**config.mk**
```make
export PLATFORM = asap7
export DESIGN_NAME = lcd_char_writer
export DESIGN_NICKNAME = d
export VERILOG_FILES = /design/src/rtl/lcd_pkg.sv /design/src/rtl/lcd_bus_cycle.sv /design/src/rtl/lcd_char_writer.sv
export SDC_FILE = /design/constraint.sdc
export NUM_CORES = 1
export LEC_CHECK = 0
export BUFFER_PORTS_ARGS = -buffer_cell BUFx4_ASAP7_75t_R
export CAP_MARGIN = 0
export CORE_MARGIN = 2
export CORE_UTILIZATION = 60
export CORNER = BC
export CTS_CLUSTER_SIZE = 30
export DETAILED_ROUTE_END_ITERATION = 10
export GPL_ROUTABILITY_DRIVEN = 0
export PLACE_DENSITY_LB_ADDON = 0.15
export SYNTH_ARGS = -nofsm -noshare
export SYNTH_HDL_FRONTEND = slang
export SYNTH_HIERARCHICAL = 1
export SYNTH_MINIMUM_KEEP_SIZE = 0
export SYNTH_SLANG_ARGS = --single-unit
```
**constraint.sdc**
```tcl
# times in ps, capacitances in fF
create_clock -name sysclk -period 510 [get_ports sysclk]
set_input_delay 25.5 -clock sysclk [delete_from_list [all_inputs] [get_ports sysclk]]
set_output_delay 25.5 -clock sysclk [all_outputs]
set_load 5 [all_outputs]
```
**src/rtl/lcd_pkg.sv**
```systemverilog
// Shared types and constants for the HD44780-class character LCD writer.
package lcd_pkg;

    // Top-level controller states.
    typedef enum logic [3:0] {
        PWRUP      = 4'd0,
        INIT_FS    = 4'd1,
        INIT_DISP  = 4'd2,
        INIT_CLR   = 4'd3,
        INIT_ENTRY = 4'd4,
        IDLE       = 4'd5,
        WR_CHAR    = 4'd6,
        SET_ADDR   = 4'd7,
        CLR        = 4'd8
    } lcd_state_e;

    // Phases of one byte transfer on the LCD bus.
    typedef enum logic [1:0] {
        BUS_IDLE  = 2'd0,
        BUS_SETUP = 2'd1,
        BUS_EHIGH = 2'd2,
        BUS_WAIT  = 2'd3
    } bus_phase_e;

    localparam logic [7:0] CMD_FUNC_SET  = 8'h38;
    localparam logic [7:0] CMD_DISP_ON   = 8'h0C;
    localparam logic [7:0] CMD_CLEAR     = 8'h01;
    localparam logic [7:0] CMD_ENTRY     = 8'h06;
    localparam logic [7:0] CMD_SET_DDRAM = 8'h80;
    localparam logic [7:0] ASCII_SPACE   = 8'h20;
    localparam logic [7:0] ROW0_BASE     = 8'h00;
    localparam logic [7:0] ROW1_BASE     = 8'h40;

    // Set-DDRAM-address command that puts the cursor at column 0 of a row.
    function automatic logic [7:0] ddram_addr_cmd(input logic row);
        logic [7:0] base_v;
        if (row) begin
            base_v = ROW1_BASE;
        end else begin
            base_v = ROW0_BASE;
        end
        return CMD_SET_DDRAM | base_v;
    endfunction

endpackage

```
**src/rtl/lcd_bus_cycle.sv**
```systemverilog
// One LCD write transaction: setup cycle, E pulse, then the settle wait.
// done is the terminal count of the wait so the controller can chain the
// next byte on the same edge without an idle bubble.
module lcd_bus_cycle
    import lcd_pkg::*;
#(
    parameter int DATA_W    = 8,
    parameter int T_E_CYC   = 50,
    parameter int T_CMD_CYC = 4_000,
    parameter int T_CLR_CYC = 164_000
) (
    input  logic              clk,
    input  logic              rst_n,
    input  logic              start,
    input  logic [DATA_W-1:0] wr_byte,
    input  logic              rs,
    input  logic              long_wait,
    output logic [DATA_W-1:0] lcd_d,
    output logic              lcd_rs,
    output logic              lcd_e,
    output logic              done
);

    localparam int T_MAX0 = (T_E_CYC > T_CMD_CYC) ? T_E_CYC : T_CMD_CYC;
    localparam int T_MAX  = (T_MAX0 > T_CLR_CYC) ? T_MAX0 : T_CLR_CYC;
    localparam int CNT_W  = $clog2(T_MAX + 1);

    bus_phase_e        phase_r;
    bus_phase_e        phase_nx_s;
    logic [CNT_W-1:0]  cnt_r;
    logic [CNT_W-1:0]  cnt_nx_s;
    logic              lcd_e_r;
    logic              e_nx_s;
    logic              long_r;
    logic [DATA_W-1:0] lcd_d_r;
    logic              lcd_rs_r;
    logic [CNT_W-1:0]  wait_last_s;
    logic              done_s;

    assign wait_last_s = long_r ? CNT_W'(T_CLR_CYC - 1) : CNT_W'(T_CMD_CYC - 1);
    assign done_s      = (phase_r == BUS_WAIT) && (cnt_r == wait_last_s);

    // Next phase, counter and strobe level for the transfer in progress.
    always_comb begin
        phase_nx_s = phase_r;
        cnt_nx_s   = cnt_r;
        e_nx_s     = lcd_e_r;
        if (start) begin
            phase_nx_s = BUS_SETUP;
            cnt_nx_s   = {CNT_W{1'b0}};
            e_nx_s     = 1'b0;
        end else begin
            case (phase_r)
                BUS_IDLE: begin
                    phase_nx_s = BUS_IDLE;
                    e_nx_s     = 1'b0;
                end
                BUS_SETUP: begin
                    phase_nx_s = BUS_EHIGH;
                    cnt_nx_s   = {CNT_W{1'b0}};
                    e_nx_s     = 1'b1;
                end
                BUS_EHIGH: begin
                    if (cnt_r == CNT_W'(T_E_CYC - 1)) begin
                        phase_nx_s = BUS_WAIT;
                        cnt_nx_s   = {CNT_W{1'b0}};
                        e_nx_s     = 1'b0;
                    end else begin
                        cnt_nx_s = cnt_r + CNT_W'(1);
                    end
                end
                BUS_WAIT: begin
                    if (done_s) begin
                        phase_nx_s = BUS_IDLE;
                        cnt_nx_s   = {CNT_W{1'b0}};
                    end else begin
                        cnt_nx_s = cnt_r + CNT_W'(1);
                    end
                end
                default: begin
                    phase_nx_s = BUS_IDLE;
                    cnt_nx_s   = {CNT_W{1'b0}};
                    e_nx_s     = 1'b0;
                end
            endcase
        end
    end

    // Phase/counter registers; byte, rs and wait length latched on start.
    always_ff @(posedge clk or negedge rst_n) begin
        if (!rst_n) begin
            phase_r  <= BUS_IDLE;
            cnt_r    <= {CNT_W{1'b0}};
            lcd_e_r  <= 1'b0;
            long_r   <= 1'b0;
            lcd_d_r  <= {DATA_W{1'b0}};
            lcd_rs_r <= 1'b0;
        end else begin
            phase_r <= phase_nx_s;
            cnt_r   <= cnt_nx_s;
            lcd_e_r <= e_nx_s;
            if (start) begin
                long_r   <= long_wait;
                lcd_d_r  <= wr_byte;
                lcd_rs_r <= rs;
            end
        end
    end

    assign lcd_d  = lcd_d_r;
    assign lcd_rs = lcd_rs_r;
    assign lcd_e  = lcd_e_r;
    assign done   = done_s;

endmodule

```
**src/rtl/lcd_char_writer.sv**
```systemverilog
// Character LCD controller: power-up init, then letter/space/newline/clear
// requests turned into timed bus writes with cursor tracking and line wrap.
module lcd_char_writer
    import lcd_pkg::*;
#(
    parameter int DATA_W      = 8,
    parameter int COLS        = 16,
    parameter int ROWS        = 2,
    parameter int T_PWRUP_CYC = 4_000_000,
    parameter int T_E_CYC     = 50,
    parameter int T_CMD_CYC   = 4_000,
    parameter int T_CLR_CYC   = 164_000,
    localparam int COL_W      = (COLS > 1) ? $clog2(COLS) : 1
) (
    input  logic              sysclk,
    input  logic              clr_n,
    input  logic [DATA_W-1:0] char_in,
    input  logic              letter_req,
    input  logic              word_req,
    input  logic              done_req,
    input  logic              clear_req,
    output logic              ready,
    output logic [DATA_W-1:0] lcd_d,
    output logic              lcd_rs,
    output logic              lcd_rw,
    output logic              lcd_e,
    output logic [COL_W-1:0]  cursor_col,
    output logic              cursor_row
);

    localparam int PWR_W = $clog2(T_PWRUP_CYC + 1);

    lcd_state_e        state_r;
    lcd_state_e        state_nx_s;
    logic [PWR_W-1:0]  pwr_cnt_r;
    logic              ready_r;
    logic [COL_W-1:0]  cursor_col_r;
    logic              cursor_row_r;
    logic              addr_row_r;
    logic              req_ok_s;
    logic              col_last_s;
    logic              bus_start_s;
    logic [DATA_W-1:0] bus_byte_s;
    logic              bus_rs_s;
    logic              bus_long_s;
    logic              bus_done_s;

    // Row below the given one, wrapping back to row 0 on the last row.
    function automatic logic next_row(input logic row);
        return (ROWS > 1) ? ~row : 1'b0;
    endfunction

    assign req_ok_s   = (state_r == IDLE) && ready_r;
    assign col_last_s = (cursor_col_r == COL_W'(COLS - 1));
    assign bus_long_s = !bus_rs_s && (bus_byte_s == CMD_CLEAR);

    // Next state and the byte to launch on the bus when a state is entered.
    always_comb begin
        state_nx_s  = state_r;
        bus_start_s = 1'b0;
        bus_byte_s  = {DATA_W{1'b0}};
        bus_rs_s    = 1'b0;
        case (state_r)
            PWRUP: begin
                if (pwr_cnt_r == PWR_W'(T_PWRUP_CYC - 1)) begin
                    state_nx_s  = INIT_FS;
                    bus_start_s = 1'b1;
                    bus_byte_s  = CMD_FUNC_SET;
                end else begin
                    state_nx_s = PWRUP;
                end
            end
            INIT_FS: begin
                if (bus_done_s) begin
                    state_nx_s  = INIT_DISP;
                    bus_start_s = 1'b1;
                    bus_byte_s  = CMD_DISP_ON;
                end else begin
                    state_nx_s = INIT_FS;
                end
            end
            INIT_DISP: begin
                if (bus_done_s) begin
                    state_nx_s  = INIT_CLR;
                    bus_start_s = 1'b1;
                    bus_byte_s  = CMD_CLEAR;
                end else begin
                    state_nx_s = INIT_DISP;
                end
            end
            INIT_CLR: begin
                if (bus_done_s) begin
                    state_nx_s  = INIT_ENTRY;
                    bus_start_s = 1'b1;
                    bus_byte_s  = CMD_ENTRY;
                end else begin
                    state_nx_s = INIT_CLR;
                end
            end
            INIT_ENTRY: begin
                if (bus_done_s) begin
                    state_nx_s = IDLE;
                end else begin
                    state_nx_s = INIT_ENTRY;
                end
            end
            IDLE: begin
                if (!req_ok_s) begin
                    state_nx_s = IDLE;
                end else if (clear_req) begin
                    state_nx_s  = CLR;
                    bus_start_s = 1'b1;
                    bus_byte_s  = CMD_CLEAR;
                end else if (done_req) begin
                    state_nx_s  = SET_ADDR;
                    bus_start_s = 1'b1;
                    bus_byte_s  = ddram_addr_cmd(next_row(cursor_row_r));
                end else if (word_req) begin
                    state_nx_s  = WR_CHAR;
                    bus_start_s = 1'b1;
                    bus_byte_s  = ASCII_SPACE;
                    bus_rs_s    = 1'b1;
                end else if (letter_req) begin
                    state_nx_s  = WR_CHAR;
                    bus_start_s = 1'b1;
                    bus_byte_s  = char_in;
                    bus_rs_s    = 1'b1;
                end else begin
                    state_nx_s = IDLE;
                end
            end
            WR_CHAR: begin
                if (bus_done_s && col_last_s) begin
                    state_nx_s  = SET_ADDR;
                    bus_start_s = 1'b1;
                    bus_byte_s  = ddram_addr_cmd(next_row(cursor_row_r));
                end else if (bus_done_s) begin
                    state_nx_s = IDLE;
                end else begin
                    state_nx_s = WR_CHAR;
                end
            end
            SET_ADDR, CLR: begin
                if (bus_done_s) begin
                    state_nx_s = IDLE;
                end else begin
                    state_nx_s = state_r;
                end
            end
            default: begin
                state_nx_s = PWRUP;
            end
        endcase
    end

    // Controller state register.
    always_ff @(posedge sysclk or negedge clr_n) begin
        if (!clr_n) begin
            state_r <= PWRUP;
        end else begin
            state_r <= state_nx_s;
        end
    end

    // Power-up delay counter; only runs while in PWRUP.
    always_ff @(posedge sysclk or negedge clr_n) begin
        if (!clr_n) begin
            pwr_cnt_r <= {PWR_W{1'b0}};
        end else if (state_r == PWRUP) begin
            pwr_cnt_r <= pwr_cnt_r + PWR_W'(1);
        end else begin
            pwr_cnt_r <= {PWR_W{1'b0}};
        end
    end

    // ready is high exactly while the controller will stay in IDLE.
    always_ff @(posedge sysclk or negedge clr_n) begin
        if (!clr_n) begin
            ready_r <= 1'b0;
        end else begin
            ready_r <= (state_nx_s == IDLE);
        end
    end

    // Cursor tracking; moves when the owning bus transaction completes.
    always_ff @(posedge sysclk or negedge clr_n) begin
        if (!clr_n) begin
            cursor_col_r <= {COL_W{1'b0}};
            cursor_row_r <= 1'b0;
            addr_row_r   <= 1'b0;
        end else begin
            case (state_r)
                IDLE: begin
                    if (req_ok_s && !clear_req && done_req) begin
                        addr_row_r <= next_row(cursor_row_r);
                    end
                end
                WR_CHAR: begin
                    if (bus_done_s && col_last_s) begin
                        cursor_col_r <= {COL_W{1'b0}};
                        cursor_row_r <= next_row(cursor_row_r);
                        addr_row_r   <= next_row(cursor_row_r);
                    end else if (bus_done_s) begin
                        cursor_col_r <= cursor_col_r + COL_W'(1);
                    end
                end
                SET_ADDR: begin
                    if (bus_done_s) begin
                        cursor_col_r <= {COL_W{1'b0}};
                        cursor_row_r <= addr_row_r;
                    end
                end
                CLR: begin
                    if (bus_done_s) begin
                        cursor_col_r <= {COL_W{1'b0}};
                        cursor_row_r <= 1'b0;
                    end
                end
                default: begin
                    cursor_col_r <= cursor_col_r;
                end
            endcase
        end
    end

    lcd_bus_cycle #(
        .DATA_W    (DATA_W),
        .T_E_CYC   (T_E_CYC),
        .T_CMD_CYC (T_CMD_CYC),
        .T_CLR_CYC (T_CLR_CYC)
    ) u_bus (
        .clk       (sysclk),
        .rst_n     (clr_n),
        .start     (bus_start_s),
        .wr_byte   (bus_byte_s),
        .rs        (bus_rs_s),
        .long_wait (bus_long_s),
        .lcd_d     (lcd_d),
        .lcd_rs    (lcd_rs),
        .lcd_e     (lcd_e),
        .done      (bus_done_s)
    );

    assign ready      = ready_r;
    assign lcd_rw     = 1'b0;
    assign cursor_col = cursor_col_r;
    assign cursor_row = cursor_row_r;

endmodule

```
==> flow_summary.json, run 1 <==
{
  "p_leak_uw": 0.0326,
  "initial_core_util": 0.623,
  "areaGrowthSynthToFinish_pct": 14.3,
  "clock_sinks": 64,
  "largest_net_degree_at_the_start_of_global_routing": 65,
  "drive_above_1_share": 0.279,
  "cts_inserted_buffers": 9,
  "sequential_cell_area_um2": 24.3,
  "synth_cells": 375,
  "placementRows": 34,
  "final_core_utilization": 0.713,
  "detail-route-antenna-nets": 0,
  "grt_pass1_vias": 3339,
  "maxCapViolCount": 0,
  "final_min_period_over_clock_period": 0.905,
  "hold_ws_ps": 5.13,
  "route.detailed.drc": 0,
  "io-pin-count": 31,
  "post_synth_fa_ha_maj_area_fraction": 0,
  "finalMaxSlewViolations": 0,
  "synth_cell_types": 42,
  "critPathMaxFanout": 21,
  "share_of_the_yosys_chip_area_belonging_to_registers": 0.451,
  "slew_of_the_pin_with_the_lowest_slew_margin_ps": 139,
  "worstSetupStartpointType": "register",
  "hold_violations": 0,
  "post_synth.cell_area_avg_um2": 0.143,
  "worst_clock_skew_ps": 3.58,
  "synth_warnings": 33,
  "synth_xor_xnor_area_share": 0.0390,
  "drt_pre_antenna_iters": 4,
  "wl_um": 963,
  "cell_area_synth_um2": 53.8,
  "post_synthesis_share_of_cell_area_spent_on_and_or_nand_and_nor_gates": 0.268,
  "die_x_um": 13.5,
  "antenna_cells": 0,
  "grt_setup_unrepaired": "false",
  "average_wire_per_cell_in_the_routed_design_um": 1.81,
  "vdd.ir_drop.worst_uv": 1240,
  "nFillCells": 458,
  "final_cell_mix": "64 x DFFASRHQNx1_ASAP7_75t_R, 64 x TIEHIx1_ASAP7_75t_R, 36 x INVx1_ASAP7_75t_R",
  "vias": 3811,
  "global_route_wire_length_before_repair_um": 1580,
  "critical_path_required_ps": 542,
  "cts_max_level": 3,
  "clock_tree.buffer_depth": 2,
  "synth_comb_area_leader": "simple AND/OR/NAND/NOR gates",
  "cts_tree": "built",
  "setup_viol": 0,
  "synth-compound-area-share": 0.176,
  "timing.final.crit_period_ps": 461,
  "post_cts_resize_count": 0,
  "setup_tns_ps": 0,
  "place.detailed.hpwl_um": 700,
  "grt.total_usage": 0.0647,
  "die_span_in_y_um": 13.5,
  "via_per_inst": 7.18,
  "clk_pin_slew_ps": 23,
  "grt-ovfl-total": 0,
  "drt_iter0_markers": 125,
  "critPathCaptureType": "register",
  "placement.io_buffers": 29,
  "worst_relative_slew_slack": 0.567,
  "power.density_cell_area_nw_per_um2": 4200,
  "criticalPathCategory": "register to register",
  "synth-async-reset-ratio": 1.00,
  "coreArea_um2": 86.3,
  "num-nets-final": 472,
  "cts.repair_timing.setup_buffer_count": 0,
  "clk_latency_worst_skew_pair_ps": 45,
  "clk_root_buffer_cell": "BUFx2_ASAP7_75t_R",
  "timing.fmax_mhz": 2170,
  "ys_ff_latch": 64,
  "outcome": "finished clean",
  "die-area_um2": 181,
  "cp.arrival_ps": 494,
  "multi_input_area_um2": 26.0,
  "ys.flop_type": "DFFASRHQNx1_ASAP7_75t_R",
  "timing.hold.worst.class": "input pin to asynchronous set/reset pin"
}
-- final timing paths --
path	slack, ps	end	depth (start not counted)	startpoint
min in group sysclk	15	state_r[3]	3	clear_req
max in group asynchronous	464	cursor_row	2	clr_n
setup / recovery	49	u_bus/cnt_r[2]	12	u_bus/cnt_r[8]
setup reg to reg	49	u_bus/cnt_r[2]	12	u_bus/cnt_r[8]
hold reg to reg	38	u_bus/lcd_e	1	u_bus/lcd_e
hold / removal	5	u_bus/cnt_r[6]	2	clr_n
-- state kept, by name, summed over array words and instances, names as in the netlist --
signal	cells
u_bus/lcd_rs	1
addr_row_r	1
u_bus/lcd_e	1
cursor_row	1
pwr_cnt_r	22
u_bus/cnt_r	18
u_bus/phase_r	2
u_bus/long_r	1
cursor_col	4
u_bus/lcd_d	8
ready	1
state_r	4
-- where the power goes --
group | switching, uW | internal [uW]
clock network | 66.8 | 67.0
registers | 0 | 110
logic | 10.4 | 4.07
-- synth_stat cells (6+ instances only) --
cell,n,share of area
NAND2x1_ASAP7_75t_R,24,0.039
AND5x1_ASAP7_75t_R,6,0.013
INVx1_ASAP7_75t_R,36,0.029
BUFx2_ASAP7_75t_R,16,0.022
OR3x1_ASAP7_75t_R,20,0.033
XOR2x2_ASAP7_75t_R,11,0.033
AND4x1_ASAP7_75t_R,13,0.025
OA21x2_ASAP7_75t_R,14,0.027
OR2x2_ASAP7_75t_R,11,0.018
OA211x2_ASAP7_75t_R,13,0.028
DFFASRHQNx1_ASAP7_75t_R,64,0.45
AND2x2_ASAP7_75t_R,19,0.031
AND3x1_ASAP7_75t_R,26,0.042
OAI21x1_ASAP7_75t_R,12,0.026
AO21x1_ASAP7_75t_R,28,0.046
AO32x1_ASAP7_75t_R,6,0.013
NOR2x1_ASAP7_75t_R,7,0.011
OR4x1_ASAP7_75t_R,12,0.023
-- area by class of cell --
type,instances,area share
clock buffer,15,0.0247
clock inverter,1,0.00142
inverter,37,0.0266
multi-input combinational,249,0.422
sequential,64,0.395
tap,68,0.0323
tie,65,0.0462
timing repair buffer,32,0.0519
-- per-layer routing --
layer	track usage	routed length, um	vias up
M2	0.153	356	2101
M5	0.0226	31	0
M6	0	0	0
M3	0.127	490	246
M7	0	0	-
M1	-	-	1426
M4	0.0129	84	38
-- critical path, stage by stage (launching register included) --
cell	delay (ps)
DFFASRHQNx1_ASAP7_75t_R	58
OR4x1_ASAP7_75t_R	36
INVx1_ASAP7_75t_R	8
AO32x1_ASAP7_75t_R	25
AND5x1_ASAP7_75t_R	58
AND5x1_ASAP7_75t_R	40
AO221x1_ASAP7_75t_R	23
AO21x1_ASAP7_75t_R	35
INVx2_ASAP7_75t_R	29
AND3x1_ASAP7_75t_R	54
OR3x1_ASAP7_75t_R	33
XOR2x2_ASAP7_75t_R	25
OA21x2_ASAP7_75t_R	15
-- per-stage QoR --
| step | worst slack [ps] | std cells | power (uW) | cell area (um2) |
|---|---|---|---|---|
| finish | 48.5 | 531 | 258 | 61.5 |
| global route | 35.5 | 531 | 266 | 61.5 |
| CTS | 50.9 | 530 | 258 | 61.4 |
| detailed placement | 57.7 | 513 | 128 | 59.7 |
| global placement | 62.7 | 513 | 127 | 59.7 |
| floorplan | 133 | 437 | 120 | 56.5 |
-- repair_timing --
| action | in CTS | in global routing |
|---|---|---|
| endpoints found under the setup margin | 0 | 0 |
| hold buffers | 1 | 1 |
| hold endpoints to repair | 1 | 1 |
-- kinds of logic (layout without fill, tap and decap cells) --
family | Yosys count | after routing
xor+xnor | 13 | 13
buf+inv | 59 | 85
other cells | 3 | 65
simple gates | 151 | 151
flops | 64 | 64
compound gates | 85 | 85
No activity file was read; power rests on OpenSTA's default activity.
==> run 2: changes to the inputs <==
--- a/config.mk
+++ b/config.mk
@@ -14,8 +14,7 @@
 export DETAILED_ROUTE_END_ITERATION = 10
 export GPL_ROUTABILITY_DRIVEN = 0
 export PLACE_DENSITY_LB_ADDON = 0.15
+export SKIP_LAST_GASP = 1
 export SYNTH_ARGS = -nofsm -noshare
 export SYNTH_HDL_FRONTEND = slang
-export SYNTH_HIERARCHICAL = 1
-export SYNTH_MINIMUM_KEEP_SIZE = 0
 export SYNTH_SLANG_ARGS = --single-unit
==> run 2 against run 1 <==
Compared with the run above:
- hold slack worse by 2.3 ps
- power up 3.6%
- critical path type unchanged
- non-clock buffer count unchanged
- global-route usage up 0.49 points
- sequential share of layout area down 1.4 points
- register-to-register slack better by 150 ps
- critical path depth down 6
- area after synthesis up 3.0%
- largest cell class unchanged
- via count up 7.7%
- clock power up 6%
- die area up 2.1%
==> flow_summary.json, run 2 <==
{
  "vias": 4104,
  "setup_tns_ps": 0,
  "die_x_um": 13.6,
  "grt_pass1_vias": 3713,
  "m4WireLength_um": 107,
  "via_per_inst": 7.35,
  "synth_cells": 394,
  "placementRows": 34,
  "grt.total_usage": 0.0696,
  "switching_share": 0.307,
  "clk_pin_slew_ps": 25,
  "synth.most_common_cell": "DFFASRHQNx1_ASAP7_75t_R",
  "detailroute.wirelength.m3_um": 528,
  "vdd.ir_drop.worst_uv": 1630,
  "ys.flop_type": "DFFASRHQNx1_ASAP7_75t_R",
  "synth_warnings": 1,
  "timing.final.crit_period_ps": 307,
  "critical_path_required_ps": 552,
  "nFillCells": 435,
  "worst_clock_skew_ps": 4.87,
  "flip_flop_count_of_the_largest_register_after_layout": 22,
  "hold_fix_buffers_cts": 3,
  "die_span_in_y_um": 13.6,
  "internal_power_uw": 185,
  "route.detailed.drc": 0,
  "cts_tree": "built",
  "drt_pre_antenna_iters": 4,
  "largest_net_degree_at_the_start_of_global_routing": 65,
  "drt_iter0_markers": 133,
  "slew_of_the_pin_with_the_lowest_slew_margin_ps": 132,
  "final_min_period_over_clock_period": 0.603,
  "dp_slack_ps": 210,
  "clock_tree.buffer_depth": 2,
  "setup.reg_to_reg.worst_slack_ps": 203,
  "clk_latency_worst_skew_pair_ps": 47,
  "ys_ff_latch": 64,
  "synth_cell_types": 37,
  "maxCapViolCount": 0,
  "criticalPathCategory": "register to register",
  "clkPwrFrac": 0.533,
  "power_frac_comb": 0.054,
  "synth_top_area_cell": "DFFASRHQNx1_ASAP7_75t_R",
  "largest-register": "pwr_cnt_r",
  "final_cell_mix": "64 x DFFASRHQNx1_ASAP7_75t_R, 64 x TIEHIx1_ASAP7_75t_R, 46 x INVx1_ASAP7_75t_R",
  "post_synth.cell_area_avg_um2": 0.141,
  "ys_top_cells_by_count": "64 x DFFASRHQNx1_ASAP7_75t_R, 46 x INVx1_ASAP7_75t_R, 39 x AND3x1_ASAP7_75t_R",
  "setup_viol": 0,
  "cts_inserted_buffers": 9,
  "seq_power_share": 0.413,
  "clk_root_buffer_cell": "BUFx2_ASAP7_75t_R",
  "share_of_the_yosys_chip_area_belonging_to_registers": 0.438,
  "worstSetupStartpointType": "register",
  "timing.fmax_mhz": 3250,
  "cp.arrival_ps": 349,
  "critPathCaptureType": "register",
  "power.density_cell_area_nw_per_um2": 4200,
  "global_route_wire_length_before_repair_um": 1710,
  "initial_core_util": 0.635,
  "drive_above_1_share": 0.233,
  "cell_area_synth_um2": 55.4,
  "cts.repair_timing.setup_buffer_count": 0,
  "place.detailed.hpwl_um": 772,
  "placement.cell_area_um2": 61.8,
  "grt_setup_unrepaired": "false",
  "synth.top_cells.by_area": "DFFASRHQNx1_ASAP7_75t_R 44%, AND3x1_ASAP7_75t_R 6.2%, OR3x1_ASAP7_75t_R 4.6%",
  "outcome": "finished clean",
  "finalInstanceArea_um2": 63.7,
  "pnr_worst_setup_slack_ps": 203,
  "synth-async-reset-ratio": 1.00,
  "average_wire_per_cell_in_the_routed_design_um": 1.88,
  "worst_relative_slew_slack": 0.587,
  "cts_max_level": 3,
  "coreArea_um2": 87.2,
  "critPathMaxFanout": 28,
  "multi_input_area_um2": 27.7,
  "post_cts_resize_count": 0,
  "finalMaxSlewViolations": 0,
  "wirelength_m2_um": 374,
  "sequential_cell_area_um2": 24.3,
  "areaGrowthSynthToFinish_pct": 15.1,
  "p_total_uw": 268,
  "io-pin-count": 31,
  "hold_violations": 0,
  "timing.hold.worst.class": "input pin to asynchronous set/reset pin",
  "net-switching-power_uw": 82.2,
  "die-area_um2": 185,
  "grt-ovfl-total": 0,
  "placement.io_buffers": 29,
  "p_leak_uw": 0.0335,
  "antenna_cells": 0,
  "num-nets-final": 499,
  "area_fraction_of_the_dominant_cell_type_after_synthesis": 0.438,
  "wl_um": 1050,
  "clock_sinks": 64,
  "detail-route-antenna-nets": 0
}
## run 2: area by class of cell
cell class | count | share of cell area
flip-flops and latches | 64 | 0.381
multi-input cells | 267 | 0.435
repair buffers | 32 | 0.0499
clock inverters | 3 | 0.00389
inverters | 46 | 0.0316
clock buffers | 13 | 0.0231
well taps | 68 | 0.0311
tie cells | 65 | 0.0446
## run 2: worst max-delay path, cell delays in order, from the launching register on
cell and delay (ps):
DFFASRHQNx1_ASAP7_75t_R 73, AND3x1_ASAP7_75t_R 33, AND2x2_ASAP7_75t_R 39, AND5x2_ASAP7_75t_R 49
NOR3x2_ASAP7_75t_R 40, OA21x2_ASAP7_75t_R 30, OA211x2_ASAP7_75t_R 30
## run 2: final timing paths
path	cells past startpoint	endpoint	startpoint
max	6	u_bus.cnt_r[10]	state_r[0]
min	2	pwr_cnt_r[14]	clr_n
max reg2reg	6	u_bus.cnt_r[10]	state_r[0]
min reg2reg	1	addr_row_r	addr_row_r
max in group asynchronous	2	u_bus.phase_r[1]	clr_n
min in group sysclk	3	u_bus.lcd_d[1]	char_in[1]
## run 2: layer usage
metal | vias up | track usage | part of all wire
M7 | - | 0 | 0
M6 | 0 | 0 | 0
M5 | 0 | 0.0216 | 0.037
M4 | 38 | 0.0180 | 0.10
M3 | 295 | 0.139 | 0.50
M2 | 2247 | 0.160 | 0.36
M1 | 1524 | - | -
## run 2: stage by stage
step | hold WS [ps] | util | std cells
after CTS | 7.00 | 0.730 | 558
after detailed placement | 38.6 | 0.708 | 539
after global placement | 38.2 | 0.708 | 539
after global routing | 4.54 | 0.730 | 558
final | 2.86 | 0.730 | 558
after floorplan | 8.60 | - | 457
## run 2: power by group through the flow
stage,logic (uW),clock network (uW),registers (uW)
after floorplan,5.78,0,114
after global placement,13.6,0,114
after detailed placement,13.7,0,114
after CTS,14.2,142,111
after global routing,15.5,149,111
final,14.4,142,111
## run 2: logic make-up (layout without fill, tap and decap cells)
group | count (synthesis) | in the layout | synth area share
DFF | 64 | 64 | 0.438
and+or+nand+nor | 175 | 175 | 0.309
AOI/OAI and AO/OA | 83 | 83 | 0.165
xor gates and xnor gates | 9 | 9 | 0.0261
buffers and inverters | 61 | 94 | 0.0598
other | 2 | 65 | 0.00158
==> run 3: changes to the inputs <==
==> constraint.sdc (replaced) <==
# times in ps, capacitances in fF
create_clock -name sysclk -period 310 [get_ports sysclk]
set_input_delay 15.5 -clock sysclk [delete_from_list [all_inputs] [get_ports sysclk]]
set_output_delay 15.5 -clock sysclk [all_outputs]
set_load 5 [all_outputs]
==> run 3 against run 2 <==
Compared with the run above:
- combinational power increased by 74%
- first-iteration DRC count up 9.8%
- die area unchanged
- non-clock buffer count increased by 14
==> flow_summary.json, run 3 (same netlist as run 2, synthesis figures left out) <==
{
  "hold_violations": 0,
  "clk_latency_worst_skew_pair_ps": 45,
  "maxCapViolCount": 0,
  "areaGrowthSynthToFinish_pct": 16.4,
  "largest-register": "pwr_cnt_r",
  "timing.hold.worst.class": "input pin to asynchronous set/reset pin",
  "final_cell_mix": "64 x DFFASRHQNx1_ASAP7_75t_R, 64 x TIEHIx1_ASAP7_75t_R, 46 x INVx1_ASAP7_75t_R",
  "num-nets-final": 513,
  "place.detailed.hpwl_um": 785,
  "p_leak_uw": 0.0345,
  "critical_path_required_ps": 351,
  "clock_tree.buffer_depth": 2,
  "vdd.ir_drop.worst_uv": 2070,
  "drt_iter0_markers": 146,
  "via_per_inst": 7.43,
  "die_x_um": 13.6,
  "final_min_period_over_clock_period": 0.910,
  "crit_top_cell": "AND5x1_ASAP7_75t_R",
  "pnr_worst_setup_slack_ps": 27.8,
  "drive_above_1_share": 0.251,
  "placement.io_buffers": 29,
  "die_span_in_y_um": 13.6,
  "outcome": "finished clean",
  "clk_root_buffer_cell": "BUFx2_ASAP7_75t_R",
  "setup_viol": 0,
  "cts_max_level": 3,
  "worstPathCellList": "AND5x1, AND5x1, AND3x2, NOR3x1, OA21x2, OA211x2",
  "timing.final.crit_period_ps": 282,
  "io-pin-count": 31,
  "antenna_cells": 0,
  "route.detailed.drc": 0,
  "initial_core_util": 0.635,
  "critPathMaxFanout": 16,
  "die-area_um2": 185,
  "grt_setup_unrepaired": "false",
  "placementRows": 34,
  "drt_pre_antenna_iters": 6,
  "crit_slowest_cell": "DFFASRHQNx1_ASAP7_75t_R",
  "global_route_wire_length_before_repair_um": 1750,
  "wl_um": 1060,
  "coreArea_um2": 87.2,
  "worst_clock_skew_ps": 4.15,
  "setup_tns_ps": 0,
  "worst_relative_slew_slack": 0.569,
  "worstSetupStartpointType": "register",
  "clock_sinks": 64,
  "finalMaxSlewViolations": 0,
  "grt-ovfl-total": 0,
  "timing.fmax_mhz": 3540,
  "slowest_stage_delay_on_critical_path_ps": 59,
  "flip_flop_count_of_the_largest_register_after_layout": 22,
  "largest_net_degree_at_the_start_of_global_routing": 65,
  "clk_pin_slew_ps": 23,
  "cts_inserted_buffers": 9,
  "detail-route-antenna-nets": 0,
  "dp_slack_ps": 36.9,
  "power.density_cell_area_nw_per_um2": 6190,
  "grt_pass1_vias": 3792,
  "slew_of_the_pin_with_the_lowest_slew_margin_ps": 138,
  "grt.total_usage": 0.0714,
  "criticalPathCategory": "register to register",
  "cts_tree": "built",
  "critPathCaptureType": "register",
  "average_wire_per_cell_in_the_routed_design_um": 1.87,
  "vias": 4233,
  "cp.arrival_ps": 323
}
run 3: critical path: cells and delay by family, from the launching register on:
| family | cells | cell delay [ps] |
|---|---|---|
| AND/OR/NAND/NOR | 4 | 151 |
| flip-flops | 1 | 59 |
| AO/OA/AOI/OAI | 2 | 63 |
run 3: cell type report:
cell class | count | area, um2
clock buffers | 14 | 1.33
fillers | 439 | 22.8
inverters | 46 | 2.01
multi-input cells | 267 | 27.7
flip-flops and latches | 64 | 24.3
well taps | 68 | 1.98
tie cells | 65 | 2.84
repair buffers | 46 | 4.33
run 3: final timing paths:
kind,startpoint,cells after the start,to,slack (ps)
max,u_bus.cnt_r[6],6,u_bus.cnt_r[10],28
min,clr_n,3,pwr_cnt_r[18],4
max reg2reg,u_bus.cnt_r[6],6,u_bus.cnt_r[10],28
min reg2reg,addr_row_r,1,addr_row_r,39
max in group asynchronous,clr_n,3,u_bus.phase_r[0],260
min in group sysclk,clear_req,3,state_r[3],4
run 3: where the power goes:
group / internal [uW] / leakage (uW) / switching [uW]
logic: 7.49 / 0.0269 / 17.5
clock network: 89.8 / 0.000935 / 102
registers: 182 / 0.00670 / 0
run 3: per-layer routing:
| layer | global-route usage | wire length [um] | vias to the layer above |
|---|---|---|---|
| M7 | 0 | 0 | - |
| M6 | 0 | 0 | 0 |
| M5 | 0.0245 | 45 | 0 |
| M4 | 0.0191 | 118 | 37 |
| M3 | 0.142 | 530 | 331 |
| M2 | 0.163 | 369 | 2315 |
| M1 | - | - | 1550 |
run 3: through the flow:
stage / power, uW / cells / utilization / cell area [um2] / hold slack [ps]
final: 399 / 570 / 0.739 / 64.5 / 3.81
after global routing: 412 / 570 / 0.739 / 64.5 / 0.715
after CTS: 398 / 566 / 0.735 / 64.2 / 0.228
after detailed placement: 211 / 548 / 0.717 / 62.5 / 38.8
after global placement: 211 / 548 / 0.717 / 62.5 / 38.4
after floorplan: 198 / 457 / - / 58.1 / -1.40
run 3: timing repair:
item                      4_1_cts  5_1_grt
setup buffers                   0        0
hold buffers                    4        4
resized for setup               0        0
hold endpoints to repair       69       11
